===== src/rtl/cba_stream_ctrl.sv =====
// cba_stream_ctrl: stream front-end for a fixed-point processor.
// The block has three parts:
//   - An input sample FIFO.
//   - A FILL/RUN/DONE sequencer. It holds the processor in reset until the
//     FIFO is primed, and it frames the results into blocks of FRAME_LEN.
//   - A single-entry result register toward downstream.
// Optional feature: define CBA_STREAM_CTRL_STATS_EN to build the saturating
// err_cnt statistics counter. Without it, err_cnt is tied to zero.
module cba_stream_ctrl #(
    parameter int DW        = 31,
    parameter int DEPTH     = 8,
    parameter int PRIME_LVL = 4,
    parameter int FRAME_LEN = 256
) (
    input  logic          clk,
    input  logic          rst,
    input  logic [DW-1:0] s_data,
    input  logic          s_valid,
    output logic          s_ready,
    output logic          proc_rst,
    output logic [DW-1:0] proc_in,
    input  logic [1:0]    proc_req,
    input  logic [DW-1:0] proc_out,
    input  logic [1:0]    proc_out_en,
    output logic [DW-1:0] m_data,
    output logic          m_valid,
    input  logic          m_ready,
    output logic          frame_done,
    output logic          underrun,
    output logic          overrun,
    output logic [15:0]   res_cnt,
    output logic [15:0]   err_cnt
);

    localparam int AW = $clog2(DEPTH);
    localparam logic [AW:0] DEPTH_C = DEPTH[AW:0];
    localparam logic [AW:0] PRIME_C = PRIME_LVL[AW:0];
    localparam logic [15:0] FRAME_C = FRAME_LEN[15:0];

    typedef enum logic [1:0] {
        FILL = 2'd0,
        RUN  = 2'd1,
        DONE = 2'd2
    } state_t;

    state_t        state;
    state_t        state_nxt;

    logic [DW-1:0] mem [DEPTH];
    logic [AW-1:0] rd_ptr;
    logic [AW-1:0] wr_ptr;
    logic [AW:0]   count;

    logic          push;
    logic          pop;
    logic          req;
    logic          starve;
    logic          res_en;
    logic          res_load;
    logic          res_drop;
    logic [15:0]   res_next;
    logic          frame_end;

    // Occupancy comes only from registered state, so s_ready never depends
    // combinationally on the current inputs. There is no read bypass either:
    // a request against an empty FIFO is a starve, even if a push lands in
    // the same cycle.
    assign s_ready   = (count < DEPTH_C);
    assign push      = s_valid && s_ready;
    assign req       = (state == RUN) && (proc_req == 2'd1);
    assign pop       = req && (count != '0);
    assign starve    = req && (count == '0);

    // A result strobe always counts toward the frame. It is either loaded or
    // dropped, depending on whether the output slot is free this cycle.
    assign res_en    = (state == RUN) && (proc_out_en == 2'd1);
    assign res_load  = res_en && (!m_valid || m_ready);
    assign res_drop  = res_en && m_valid && !m_ready;
    assign res_next  = res_cnt + 16'd1;
    assign frame_end = res_en && (res_next == FRAME_C);

    // Sequencer state register.
    always_ff @(posedge clk) begin
        if (rst) begin
            state <= FILL;
        end else begin
            state <= state_nxt;
        end
    end

    // Next-state logic. proc_rst stays asserted everywhere except RUN.
    always_comb begin
        state_nxt  = state;
        proc_rst   = 1'b1;
        frame_done = 1'b0;
        case (state)
            FILL: begin
                if (count >= PRIME_C) state_nxt = RUN;
            end
            RUN: begin
                proc_rst = 1'b0;
                if (frame_end) state_nxt = DONE;
            end
            DONE: begin
                frame_done = 1'b1;
                state_nxt  = FILL;
            end
            default: state_nxt = FILL;
        endcase
    end

    // FIFO pointers and occupancy. Pointers wrap naturally because DEPTH is
    // a power of two.
    always_ff @(posedge clk) begin
        if (rst) begin
            rd_ptr <= '0;
            wr_ptr <= '0;
            count  <= '0;
        end else begin
            if (push) wr_ptr <= wr_ptr + 1'b1;
            if (pop)  rd_ptr <= rd_ptr + 1'b1;
            case ({push, pop})
                2'b10:   count <= count + 1'b1;
                2'b01:   count <= count - 1'b1;
                default: count <= count;
            endcase
        end
    end

    // FIFO storage. It needs no reset; the pointers define validity.
    always_ff @(posedge clk) begin
        if (push) mem[wr_ptr] <= s_data;
    end

    // Sample register toward the processor. It holds until the next request
    // in RUN, and it is zeroed when a request finds the FIFO empty.
    always_ff @(posedge clk) begin
        if (rst) begin
            proc_in <= '0;
        end else if (pop) begin
            proc_in <= mem[rd_ptr];
        end else if (starve) begin
            proc_in <= '0;
        end
    end

    // Sticky error flags, cleared only by reset.
    always_ff @(posedge clk) begin
        if (rst) begin
            underrun <= 1'b0;
            overrun  <= 1'b0;
        end else begin
            if (starve)   underrun <= 1'b1;
            if (res_drop) overrun  <= 1'b1;
        end
    end

    // Result slot and per-frame result counter. When a reload happens in the
    // same cycle as a consume, the slot stays valid with the new data.
    always_ff @(posedge clk) begin
        if (rst) begin
            m_data  <= '0;
            m_valid <= 1'b0;
            res_cnt <= '0;
        end else begin
            if (res_load) begin
                m_data  <= proc_out;
                m_valid <= 1'b1;
            end else if (m_valid && m_ready) begin
                m_valid <= 1'b0;
            end
            if (res_en) res_cnt <= frame_end ? 16'd0 : res_next;
        end
    end

`ifdef CBA_STREAM_CTRL_STATS_EN
    logic [16:0] err_sum;

    assign err_sum = {1'b0, err_cnt} + {16'd0, starve} + {16'd0, res_drop};

    // Error event counter. A starve and a drop in the same cycle add two;
    // the counter saturates at all-ones.
    always_ff @(posedge clk) begin
        if (rst) begin
            err_cnt <= '0;
        end else begin
            err_cnt <= err_sum[16] ? 16'hFFFF : err_sum[15:0];
        end
    end
`else
    assign err_cnt = '0;
`endif

endmodule


===== config.mk =====
export PLATFORM = ihp-sg13g2
export DESIGN_NAME = cba_stream_ctrl
export DESIGN_NICKNAME = d
export VERILOG_FILES = /design/src/rtl/cba_stream_ctrl.sv
export SDC_FILE = /design/constraint.sdc
export NUM_CORES = 1
export LEC_CHECK = 0
export ABC_AREA = 1
export BUFFER_PORTS_ARGS = -buffer_cell sg13g2_buf_2
export CAP_MARGIN = 20
export CORE_MARGIN = 17
export CORE_UTILIZATION = 54
export DETAILED_ROUTE_END_ITERATION = 12
export PLACE_DENSITY = 0.86
export RECOVER_POWER = 50
export SLEW_MARGIN = 20
export SYNTH_ARGS = -nofsm -noshare
export SYNTH_HDL_FRONTEND = slang
export SYNTH_SLANG_ARGS = --single-unit

===== constraint.sdc =====
create_clock -name clk -period 2.7 [get_ports clk]
set_input_delay 0.27 -clock clk [delete_from_list [all_inputs] [get_ports clk]]
set_output_delay 0.27 -clock clk [all_outputs]
set_load 0.1 [all_outputs]

After elaboration in Yosys (flattened, before gate mapping)
Memories as Yosys holds them, arrays and structs flattened. A register that Yosys moved wholly into a read port is not among the register bits.
Index checks and enable logic that the tools add are counted.
{"block": "op_classes", "n_lt_le_gt_ge": 2, "eq_ne": 9, "add_sub_neg": 5, "reduce_logical": 20, "mux": 15}
{"op": "31-bit 2-to-1 mux", "n": 2}
{"op": "16-bit by 1-bit adder with 16-bit output, second input constant", "n": 1}
{"op": "16-bit by 9-bit == test with 1-bit output, second input constant", "n": 1}
{"op": "16-bit 2-to-1 mux", "n": 1}
{"op": "1-bit logical AND", "n": 10}
{"op": "2-bit by 1-bit == test with 1-bit output, second input constant", "n": 4}
{"op": "4-bit one-hot mux with 2 select lines", "n": 1}
{"op": "3-bit by 1-bit adder with 3-bit output, second input constant", "n": 2}
{"op": "1-bit 2-to-1 mux", "n": 6}
{"op": "3-bit 2-to-1 mux", "n": 2}
{"op": "2-bit nonzero test", "n": 3}
{"op": "4-bit by 1-bit adder with 4-bit output, second input constant", "n": 1}
{"op": "2-bit == test, second input constant", "n": 2}
{"op": "4-bit by 3-bit >= comparator with 1-bit output, second input constant", "n": 1}
{"op": "4-bit logical NOT", "n": 1}
{"op": "4-bit < comparator, second input constant", "n": 1}
{"op": "2-bit 2-to-1 mux", "n": 2}
{"op": "2-bit != test, second input constant", "n": 2}
{"op": "2-bit one-hot mux with 2 select lines", "n": 1}
{"op": "4-bit nonzero test", "n": 1}
{"op": "4-bit by 1-bit subtractor with 4-bit output, second input constant", "n": 1}
{"op": "1-bit logical NOT", "n": 2}
{"op": "2-bit logical NOT", "n": 1}
{"op": "2-bit AND reduction", "n": 1}
{"op": "1-bit logical OR", "n": 1}
{"block": "totals", "memories": 1, "ff_bits": 93, "inputBits": 70, "ramBits": 248, "output_inout_bits": 100}
{"memory": "mem", "depth": 8, "width": 31, "rd": 1, "rd_clocked_by_memory_dff": 1, "wr": 1, "line_no": "49", "source": "logic [DW-1:0] mem [DEPTH];"}

Depth between registers and ports, before layout
Gate-level depths: netlist of run 1.
{"block": "depth", "ltp_word": 5, "depth_mapped": 12, "mapped_depth_nobuf": 11}

Worst setup path before layout of run 1
OpenSTA, ideal clock, no wires.
{"block": "synth_path", "kind": "flip-flop to flip-flop", "startpoint": "reg res_cnt[3]", "endpoint": "reg res_cnt[8]", "period_less_slack_ns": 1.426, "path_stages_with_launch": 11, "required_ns": 2.578, "path_buffers": 0, "path_slack_ns": 1.274, "arrival_time_ns": 1.304, "cell_sequence": "dfrbpq_1 -> nand2_2 -> nor2_1 -> nand2_2 -> nor2_2 -> nand2_1 -> xnor2_1 -> nor2_2 -> nand3_1 -> nor2_2 -> nor2_1"}
{"block": "synth_via", "elab_chain_cells": 4}
{"item": "start, declared", "line_no": "31", "source": "output logic [15:0] res_cnt,"}
{"item": "start signal, assigned", "line_no": "172", "source": "if (res_en) res_cnt <= frame_end ? 16'd0 : res_next;"}
{"item": "16-bit by 1-bit adder with 16-bit output *", "line_no": "79", "source": "assign res_next = res_cnt + 16'd1;"}
{"item": "16-bit by 9-bit == test with 1-bit output", "line_no": "80", "source": "assign frame_end = res_en && (res_next == FRAME_C);"}
{"item": "1-bit logical AND", "line_no": "80"}
{"item": "16-bit 2-to-1 mux *", "line_no": "172"}
Mark *: on every way between the ends. The rest lies on a longest branch, timed or not.
A chain may end at the register's enable or synchronous reset.

Worst setup path in the final report of run 1
{"block": "layout_path", "startpoint": "reg state[1]", "endpoint": "reg m_data[12]"}
{"block": "layout_via", "elab_chain_cells": 3}
{"item": "start, declared", "line_no": "46", "source": "state_t state;"}
{"item": "start signal, assigned", "line_no": "87", "source": "state <= state_nxt;"}
{"item": "2-bit by 1-bit == test with 1-bit output", "line_no": "76", "source": "assign res_en = (state == RUN) && (proc_out_en == 2'd1);"}
{"item": "1-bit logical AND", "line_no": "76"}
{"item": "1-bit logical AND", "line_no": "77", "source": "assign res_load = res_en && (!m_valid || m_ready);"}
{"item": "end signal, assigned", "line_no": "167", "source": "m_data <= proc_out;"}
{"item": "end, declared", "line_no": "25", "source": "output logic [DW-1:0] m_data,"}
Every way passes these cells.

==> impl_metrics.toml, run 1 <==
[synthesis]
avgSynthCellArea_um2 = 16.0
yosysMostFrequentCell = "dfrbpq_1"
yosys-top-cells-count = "344 x dfrbpq_1, 290 x o21ai_1, 240 x nand2_1"
synth.area.top_cells = "dfrbpq_1 58%, o21ai_1 9.0%, a21oi_1 6.3%, nand2_1 6.0%, nand3_1 5.1%"
syn_area_um2 = 29200
yosys.area.top_type = "dfrbpq_1"
synth_seq_cells = 344
post-synth-top-area-fraction = 0.578
yosysSeqAreaShare = 0.578
synthFlopType = "dfrbpq_1"
synth_cell_types = 28
synth_warnings = 1
netlist_instances = 1822

[flow_run]
drv_cap = 0

[hold_path]
hold_class = "input pin to flop"
min_from = "rst"
hold_end = "overrun"
hold-path-cell-count = 2

[global_routing]
antenna_found_initial = 0
grt_pass1_vias = 13460
grt_util_metal2 = 0.265
use_metal3 = 0.152
grt_pass1_wl_mm = 89.5
top_usage_layer = "Metal2"
grt-ovfl-total = 0
use_metal4 = 0.00174
grt_max_degree = 9
track_usage = 0.102

[clock_tree]
insertion_delay_ns = 0.32
holdBufCountCts = 0
root_buffer = "buf_8"
clockBufferDepth = 3
cts_sinks = 344
h-tree-depth = 3
cts_resized = 0
cts.clk_slew.worst_paths_ns = 0.03
cts_inserted_buffers = 52
post-cts-setup-buffer-count = 0
cts_tree = "built"

[place]
dp_hpwl_mm = 42.3
gp_congestion = 0.532
dp_worst_setup_slack_ns = 0.955
io_buffer_count = 153

[timing]
skew_ns = 0.0120
max_freq_ghz = 0.501
whs_ns = 0.147
min_period_ns = 2.00
tightest_slew_ns = 0.457
hold_viol_final = 0
relSlewSlack = 0.818
setup_ws_ns = 0.703
tns_ns = 0
drv_slew = 0
setup_viol = 0
timing.final.crit_share = 0.739
drv_fanout = 0
grt_setup_unrepaired = "no"

[power_and_ir_drop]
power.total_uw = 13500
p_per_area_nw_per_um2 = 383
p_sw_uw = 2450
peakVddDrop_v = 0.00819
seq_power_share = 0.597
switching_share = 0.181
power_frac_comb = 0.086
total_leakage_power_uw = 1.28
power.internal_uw = 11100
pwr-share-clk = 0.317

[die]
io_pins = 170
start_util = 0.555
num_tap_cells = 0
coreArea_um2 = 52600
die-area_um2 = 71000
die_h_um = 266
row_count = 60
die_x_um = 266

[run_status]
status = "complete, no violations"

[worst_setup_path]
required_ns = 2.89
rr_startpoint = "state[1]"
path_max_fanout = 8
start_kind = "flop"
cp-end-kind = "flop"
rr_endpoint = "m_data[12]"
critical_path_class = "flop to flop"
r2r_cells = 11
critPathArrivalTime_ns = 2.19
reg2reg_slack_ns = 0.70

[detailed_routing]
routed_wl_mm = 56.5
drc = 0
routedWlPerCell_um = 23.4
vias = 13584
via_per_inst = 5.62
ant_nets = 0
drtPass1Iterations = 5
drt_iter0_drc = 861

[final_layout]
areaGrowthSynthToFinish_pct = 21.2
antenna_cells = 0
fin_nets = 2486
drive_gt1_frac = 0.0612
fill_cells = 2528
## power by group through the flow
stage,registers (uW),logic [uW],clock network [uW]
CTS,8080,1150,4310
detailed placement,8130,1140,0
finish,8080,1160,4300
global placement,8110,1080,0
global route,8120,1300,4490
floorplan,8150,810,0
## cell families after synthesis
kind of cell    count (synthesis)  share of synthesized area
xor+xnor                        5                    0.00249
simple gates                  679                      0.193
buf+inv                       298                     0.0724
other cells                     2                   0.000497
compound gates                494                      0.154
flops                         344                      0.578
## sequential cells by signal (all words and copies together), names as in the netlist, named ones only
signal,flops
underrun,1
res_cnt,16
rd_ptr,3
m_data,31
mem,248
count,4
m_valid,1
overrun,1
wr_ptr,3
state,2
proc_in,31
## routing by layer
metal / wire length, um / part of all wire
Metal2: 30600 / 0.54
Metal5: 22 / 0.00039
Metal4: 2260 / 0.040
Metal3: 23600 / 0.42
## how the worst max path moves through the flow
stage / from / end / slack, ns / cells after the start
6_report: state[1] / m_data[12] / 0.70 / 11
5_1_grt: state[1] / m_data[12] / 0.56 / 11
4_1_cts: state[0] / m_data[12] / 0.94 / 10
3_5_place_dp: proc_out_en[1] / m_data[12] / 0.96 / 9
3_3_place_gp: proc_req[1] / proc_in[26] / 1.02 / 10
2_1_floorplan: res_cnt[3] / res_cnt[8] / 1.27 / 10
## cells in the final DEF (no fill, tap or decap), drive strengths merged
| cell | instances |
|---|---|
| xnor2 | 4 |
| inv | 152 |
| nand3 | 163 |
| nor3 | 22 |
| nand4 | 1 |
| nor2 | 97 |
| nand3b | 1 |
| tielo | 16 |
| nor2b | 8 |
| tiehi | 344 |
| o21ai | 290 |
| dfrbpq | 344 |
| xor2 | 1 |
| buf | 385 |
| and2 | 1 |
| a21oi | 204 |
| nand2 | 253 |
| nand2b | 133 |
## worst max-delay path: stages, from the launching register on
cell	delay, ns
dfrbpq_1	0.18
inv_1	0.05
nand2_1	0.09
inv_1	0.08
nand3b_1	0.32
inv_1	0.27
nand2_1	0.24
buf_1	0.16
buf_1	0.14
buf_1	0.16
o21ai_1	0.12
a21oi_1	0.06
## area by class of cell
class                      instances  area (um2)  share of cell area
multi-input combinational       1178       10200               0.287
timing repair buffer             328        2510              0.0709
inverter                         152         831              0.0235
sequential                       344       16900               0.477
tie                              360        2610              0.0739
clock buffer                      57        2390              0.0676
## stage by stage
stage / utilization / instances / instance area, um2
finish: 0.672 / 2419 / 35400
global route: 0.672 / 2419 / 35400
global placement: 0.631 / 2362 / 33200
floorplan: - / 2180 / 31800
detailed placement: 0.631 / 2362 / 33200
CTS: 0.677 / 2419 / 35600
Power figures use the tool's default switching activity.
==> inputs of run 2 (changes only) <==
--- a/config.mk
+++ b/config.mk
@@ -9,9 +9,9 @@
 export BUFFER_PORTS_ARGS = -buffer_cell sg13g2_buf_2
 export CAP_MARGIN = 20
 export CORE_MARGIN = 17
-export CORE_UTILIZATION = 54
+export CORE_UTILIZATION = 53
 export DETAILED_ROUTE_END_ITERATION = 12
-export PLACE_DENSITY = 0.86
+export PLACE_DENSITY = 0.88
 export RECOVER_POWER = 50
 export SLEW_MARGIN = 20
 export SYNTH_ARGS = -nofsm -noshare
==> constraint.sdc (replaced) <==
create_clock -name clk -period 1.77 [get_ports clk]
set_input_delay 0.177 -clock clk [delete_from_list [all_inputs] [get_ports clk]]
set_output_delay 0.177 -clock clk [all_outputs]
set_load 0.1 [all_outputs]
==> run 2 against run 1 <==
Compared with the run above:
- via count is 2.5% higher
- clock skew hardly changed
- critical path depth is 1 lower
- die area is 1.6% higher
- hold slack worse by 0.085 ns
- largest cell class unchanged
==> impl_metrics.toml, run 2 (same netlist as run 1, synthesis figures left out) <==
[final_layout]
largest_registers = "mem (248), m_data (31), proc_in (31)"
fill_cells = 2605
areaGrowthSynthToFinish_pct = 22.2
fin_nets = 2511
antenna_cells = 0
drive_gt1_frac = 0.0683
multi_input_area_um2 = 10100
top_register = "mem"
final_cell_mix = "344 x dfrbpq_1, 344 x tiehi, 290 x o21ai_1, 263 x buf_1, 245 x nand2_1"
largest_reg_flops = 248
seqCellArea_um2 = 16900

[worst_setup_path]
cp-end-kind = "flop"
required_ns = 1.96
critical_path_class = "flop to flop"
start_kind = "flop"
r2r_cells = 10
critPathArrivalTime_ns = 1.73
path_max_fanout = 8
reg2reg_slack_ns = 0.23
rr_endpoint = "m_data[3]"
rr_startpoint = "state[1]"

[hold_path]
hold_end = "overrun"
hold_class = "input pin to flop"
min_from = "rst"
hold-path-cell-count = 2

[timing]
grt_setup_unrepaired = "no"
skew_ns = 0.0117
setup_viol = 0
min_period_ns = 1.54
setup_ws_ns = 0.225
hold_viol_final = 0
drv_fanout = 0
drv_slew = 0
max_freq_ghz = 0.647
tightest_slew_ns = 0.466
relSlewSlack = 0.814
tns_ns = 0
whs_ns = 0.0623
timing.final.crit_share = 0.873

[clock_tree]
clockBufferDepth = 3
cts_inserted_buffers = 52
cts_tree = "built"
h-tree-depth = 3
root_buffer = "buf_8"
holdBufCountCts = 0
cts.clk_slew.worst_paths_ns = 0.03
insertion_delay_ns = 0.32
cts_resized = 0
cts_sinks = 344
post-cts-setup-buffer-count = 0

[die]
num_tap_cells = 0
row_count = 61
die_h_um = 269
die-area_um2 = 72200
io_pins = 170
start_util = 0.540
coreArea_um2 = 54000
die_x_um = 269

[power_and_ir_drop]
p_per_area_nw_per_um2 = 581
power_frac_comb = 0.088
seq_power_share = 0.597
peakVddDrop_v = 0.0129
p_sw_uw = 3790
pwr-share-clk = 0.315
total_leakage_power_uw = 1.36
switching_share = 0.183
power.internal_uw = 16900

[detailed_routing]
routedWlPerCell_um = 24.5
drc = 0
vias = 13924
wl_metal2_mm = 31.9
wl_metal3_mm = 24.4
drtPass1Iterations = 5
routed_wl_mm = 60.0
via_per_inst = 5.70
ant_nets = 0
drt_iter0_drc = 939
wl_metal4_mm = 3.65

[global_routing]
antenna_found_initial = 0
grt-ovfl-total = 0
grt_max_degree = 9
track_usage = 0.107
grt_pass1_wl_mm = 93.7
grt_pass1_vias = 13738

[flow_run]
drv_cap = 0

[place]
io_buffer_count = 153
dp_hpwl_mm = 45.2
gp_congestion = 0.491
dp_worst_setup_slack_ns = 0.308

[run_status]
status = "complete, no violations"
==> run 2: changes by cell type in the layout (fill, tap and decap cells not counted), moves of 4 or more <==
cell and delta:
buf_2 +12, buf_1 +5, buf_4 +4, buf_8 +4
==> run 2: area by class of cell <==
class	count	share of cell area
clock buffers	57	0.0670
multi-input cells	1178	0.285
repair buffers	353	0.0787
inverters	152	0.0235
flip-flops and latches	344	0.473
tie cells	360	0.0733
==> run 2: power by group through the flow <==
stage / combinational (uW) / clock (uW) / sequential (uW)
CTS: 1810 / 6550 / 12400
detailed placement: 1780 / 0 / 12400
global placement: 1680 / 0 / 12400
floorplan: 1240 / 0 / 12400
finish: 1830 / 6530 / 12400
global route: 2030 / 6840 / 12400
==> run 2: worst max-delay path by stage <==
stage                startpoint           to  slack, ns  depth (start not counted)
floorplan            res_cnt[3]   res_cnt[8]       0.34                         10
global placement    proc_req[1]  proc_in[10]       0.33                         10
detailed placement  proc_req[1]  proc_in[10]       0.31                         10
CTS                    count[3]   mem[0][13]       0.29                          7
global route           count[3]   mem[0][13]        0.1                          7
finish                 state[1]    m_data[3]       0.23                         10
==> run 2: routing by layer <==
layer | track usage | part of all wire | up-vias
Metal1 | - | - | 7131
Metal2 | 0.279 | 0.53 | 6272
Metal3 | 0.156 | 0.41 | 513
Metal4 | 0.00736 | 0.061 | 8
Metal5 | 0 | 0.00088 | -
==> run 2: critical path, cell delays in order, from the launching register on <==
cell and delay (ns):
dfrbpq_1 0.18, inv_1 0.05, nand2_1 0.13, inv_1 0.08, nand3b_1 0.15, inv_4 0.08, nand2_1 0.19, buf_1 0.18
buf_1 0.15, o21ai_1 0.14, a21oi_1 0.08
==> run 2: through the flow <==
step	total power (uW)	util	instances	instance area, um2
after floorplan	13700	-	2180	31800
after global placement	14100	0.621	2387	33500
after detailed placement	14200	0.621	2387	33500
after CTS	20700	0.665	2444	35900
after global routing	21300	0.660	2444	35600
final	20700	0.660	2444	35600
==> inputs of run 3 (changes only) <==
--- a/config.mk
+++ b/config.mk
@@ -6,14 +6,14 @@
 export NUM_CORES = 1
 export LEC_CHECK = 0
 export ABC_AREA = 1
-export BUFFER_PORTS_ARGS = -buffer_cell sg13g2_buf_2
+export BUFFER_PORTS_ARGS = -buffer_cell sg13g2_buf_1
 export CAP_MARGIN = 20
 export CORE_MARGIN = 17
 export CORE_UTILIZATION = 53
 export DETAILED_ROUTE_END_ITERATION = 12
 export PLACE_DENSITY = 0.88
 export RECOVER_POWER = 50
-export SLEW_MARGIN = 20
+export SLEW_MARGIN = 10
 export SYNTH_ARGS = -nofsm -noshare
 export SYNTH_HDL_FRONTEND = slang
 export SYNTH_SLANG_ARGS = --single-unit
==> run 3 against run 2 <==
Compared with the run above:
- largest power group unchanged
- highest routed layer unchanged
- sequential power about the same
- sequential share of layout area is 0.22 points higher
- routed wire length grew 1.3%
==> impl_metrics.toml, run 3 (same netlist as run 1, synthesis figures left out) <==
[run_status]
status = "complete, no violations"

[die]
coreArea_um2 = 54000
start_util = 0.540
num_tap_cells = 0
die-area_um2 = 72200
die_x_um = 269
io_pins = 170
die_h_um = 269
row_count = 61

[place]
dp.cells = 2386
gp_congestion = 0.488
dp_hpwl_mm = 45.1
io_buffer_count = 153

[detailed_routing]
via_per_inst = 5.77
drc = 0
drtPass1Iterations = 5
routed_wl_mm = 60.8
drt_iter0_drc = 769
routedWlPerCell_um = 24.9
vias = 14088
ant_nets = 0

[timing]
grt_setup_unrepaired = "no"
timing.final.crit_share = 0.877
tightest_slew_ns = 0.455
relSlewSlack = 0.818
max_freq_ghz = 0.644
drv_fanout = 0
hold_viol_final = 0
setup_viol = 0
tns_ns = 0
min_period_ns = 1.55
drv_slew = 0
skew_ns = 0.00714

[final_layout]
drive_gt1_frac = 0.0409
seqCellArea_um2 = 16900
top_register = "mem"
fill_cells = 2602
final_cell_mix = "344 x dfrbpq_1, 344 x tiehi, 337 x buf_1, 290 x o21ai_1, 242 x nand2_1"
multi_input_area_um2 = 10200
areaGrowthSynthToFinish_pct = 21.6
antenna_cells = 0
largest_registers = "mem (248), m_data (31), proc_in (31)"
fin_nets = 2510
final_util = 0.657
largest_reg_flops = 248
final_cells = 2443

[global_routing]
antenna_found_initial = 0
grt_pass1_vias = 13729
grt_pass1_wl_mm = 94.6
grt-ovfl-total = 0
grt_max_degree = 9
track_usage = 0.108

[clock_tree]
root_buffer = "buf_8"
cts_inserted_buffers = 52
post-cts-setup-buffer-count = 0
cts_sinks = 344
cts_tree = "built"
cts.clk_slew.worst_paths_ns = 0.03
h-tree-depth = 3
insertion_delay_ns = 0.32
clockBufferDepth = 3
cts_resized = 0
holdBufCountCts = 0

[worst_setup_path]
required_ns = 1.96
rr_startpoint = "count[3]"
cp-end-kind = "flop"
critPathLaunch = "count[3]"
start_kind = "flop"
critPathArrivalTime_ns = 1.74
critical_path_class = "flop to flop"
path_max_fanout = 8

[hold_path]
min_from = "proc_out[2]"
hold_class = "input pin to flop"

[power_and_ir_drop]
peakVddDrop_v = 0.0519
p_per_area_nw_per_um2 = 583
total_leakage_power_uw = 1.37
power.total_uw = 20700

[flow_run]
drv_cap = 0
[run 3: cell count changes in the layout (fill, tap and decap cells not counted), sizes merged]
cell / delta
buf: -1
[run 3: report_power, final]
group	internal, uW	total (uW)	switching (uW)
logic	649	1820	1170
registers	12000	12300	383
clock network	4290	6540	2250
total	16900	20700	3800
[run 3: cell type report]
| cell class | instances | share of cell area |
|---|---|---|
| Tie cell | 360 | 0.0736 |
| Multi-Input combinational cell | 1178 | 0.287 |
| Sequential cell | 344 | 0.475 |
| Timing Repair Buffer | 352 | 0.0736 |
| Inverter | 152 | 0.0237 |
| Clock buffer | 57 | 0.0673 |
[run 3: worst paths after layout]
check | to | slack [ns] | cells after the start
setup reg to reg | mem[5][7] | 0.22 | 9
hold / removal | m_data[2] | 0.07 | 3
hold reg to reg | mem[0][11] | 0.29 | 2
setup / recovery | mem[5][7] | 0.22 | 9
[run 3: critical path, stage by stage (launching register included)]
cell      delay (ns)
dfrbpq_1        0.22
inv_1           0.07
nand2_2         0.10
inv_2           0.07
nand2_2         0.07
nor2b_1         0.27
buf_1           0.26
buf_1           0.21
nor2_1          0.07
a21oi_1         0.08
[run 3: through the flow]
stage | worst slack [ns] | hold slack (ns) | cell area [um2]
floorplan | 0.344 | 0.257 | 31800
global placement | 0.381 | 0.272 | 33100
detailed placement | 0.321 | 0.279 | 33100
CTS | 0.274 | 0.0313 | 35500
global route | 0.0809 | 0.0357 | 35500
finish | 0.218 | 0.0666 | 35500
[run 3: per-layer routing]
layer	wire [um]	part of all wire	track usage
Metal5	17	0.00028	0
Metal2	33300	0.55	0.288
Metal3	24600	0.41	0.155
Metal4	2860	0.047	0.00398
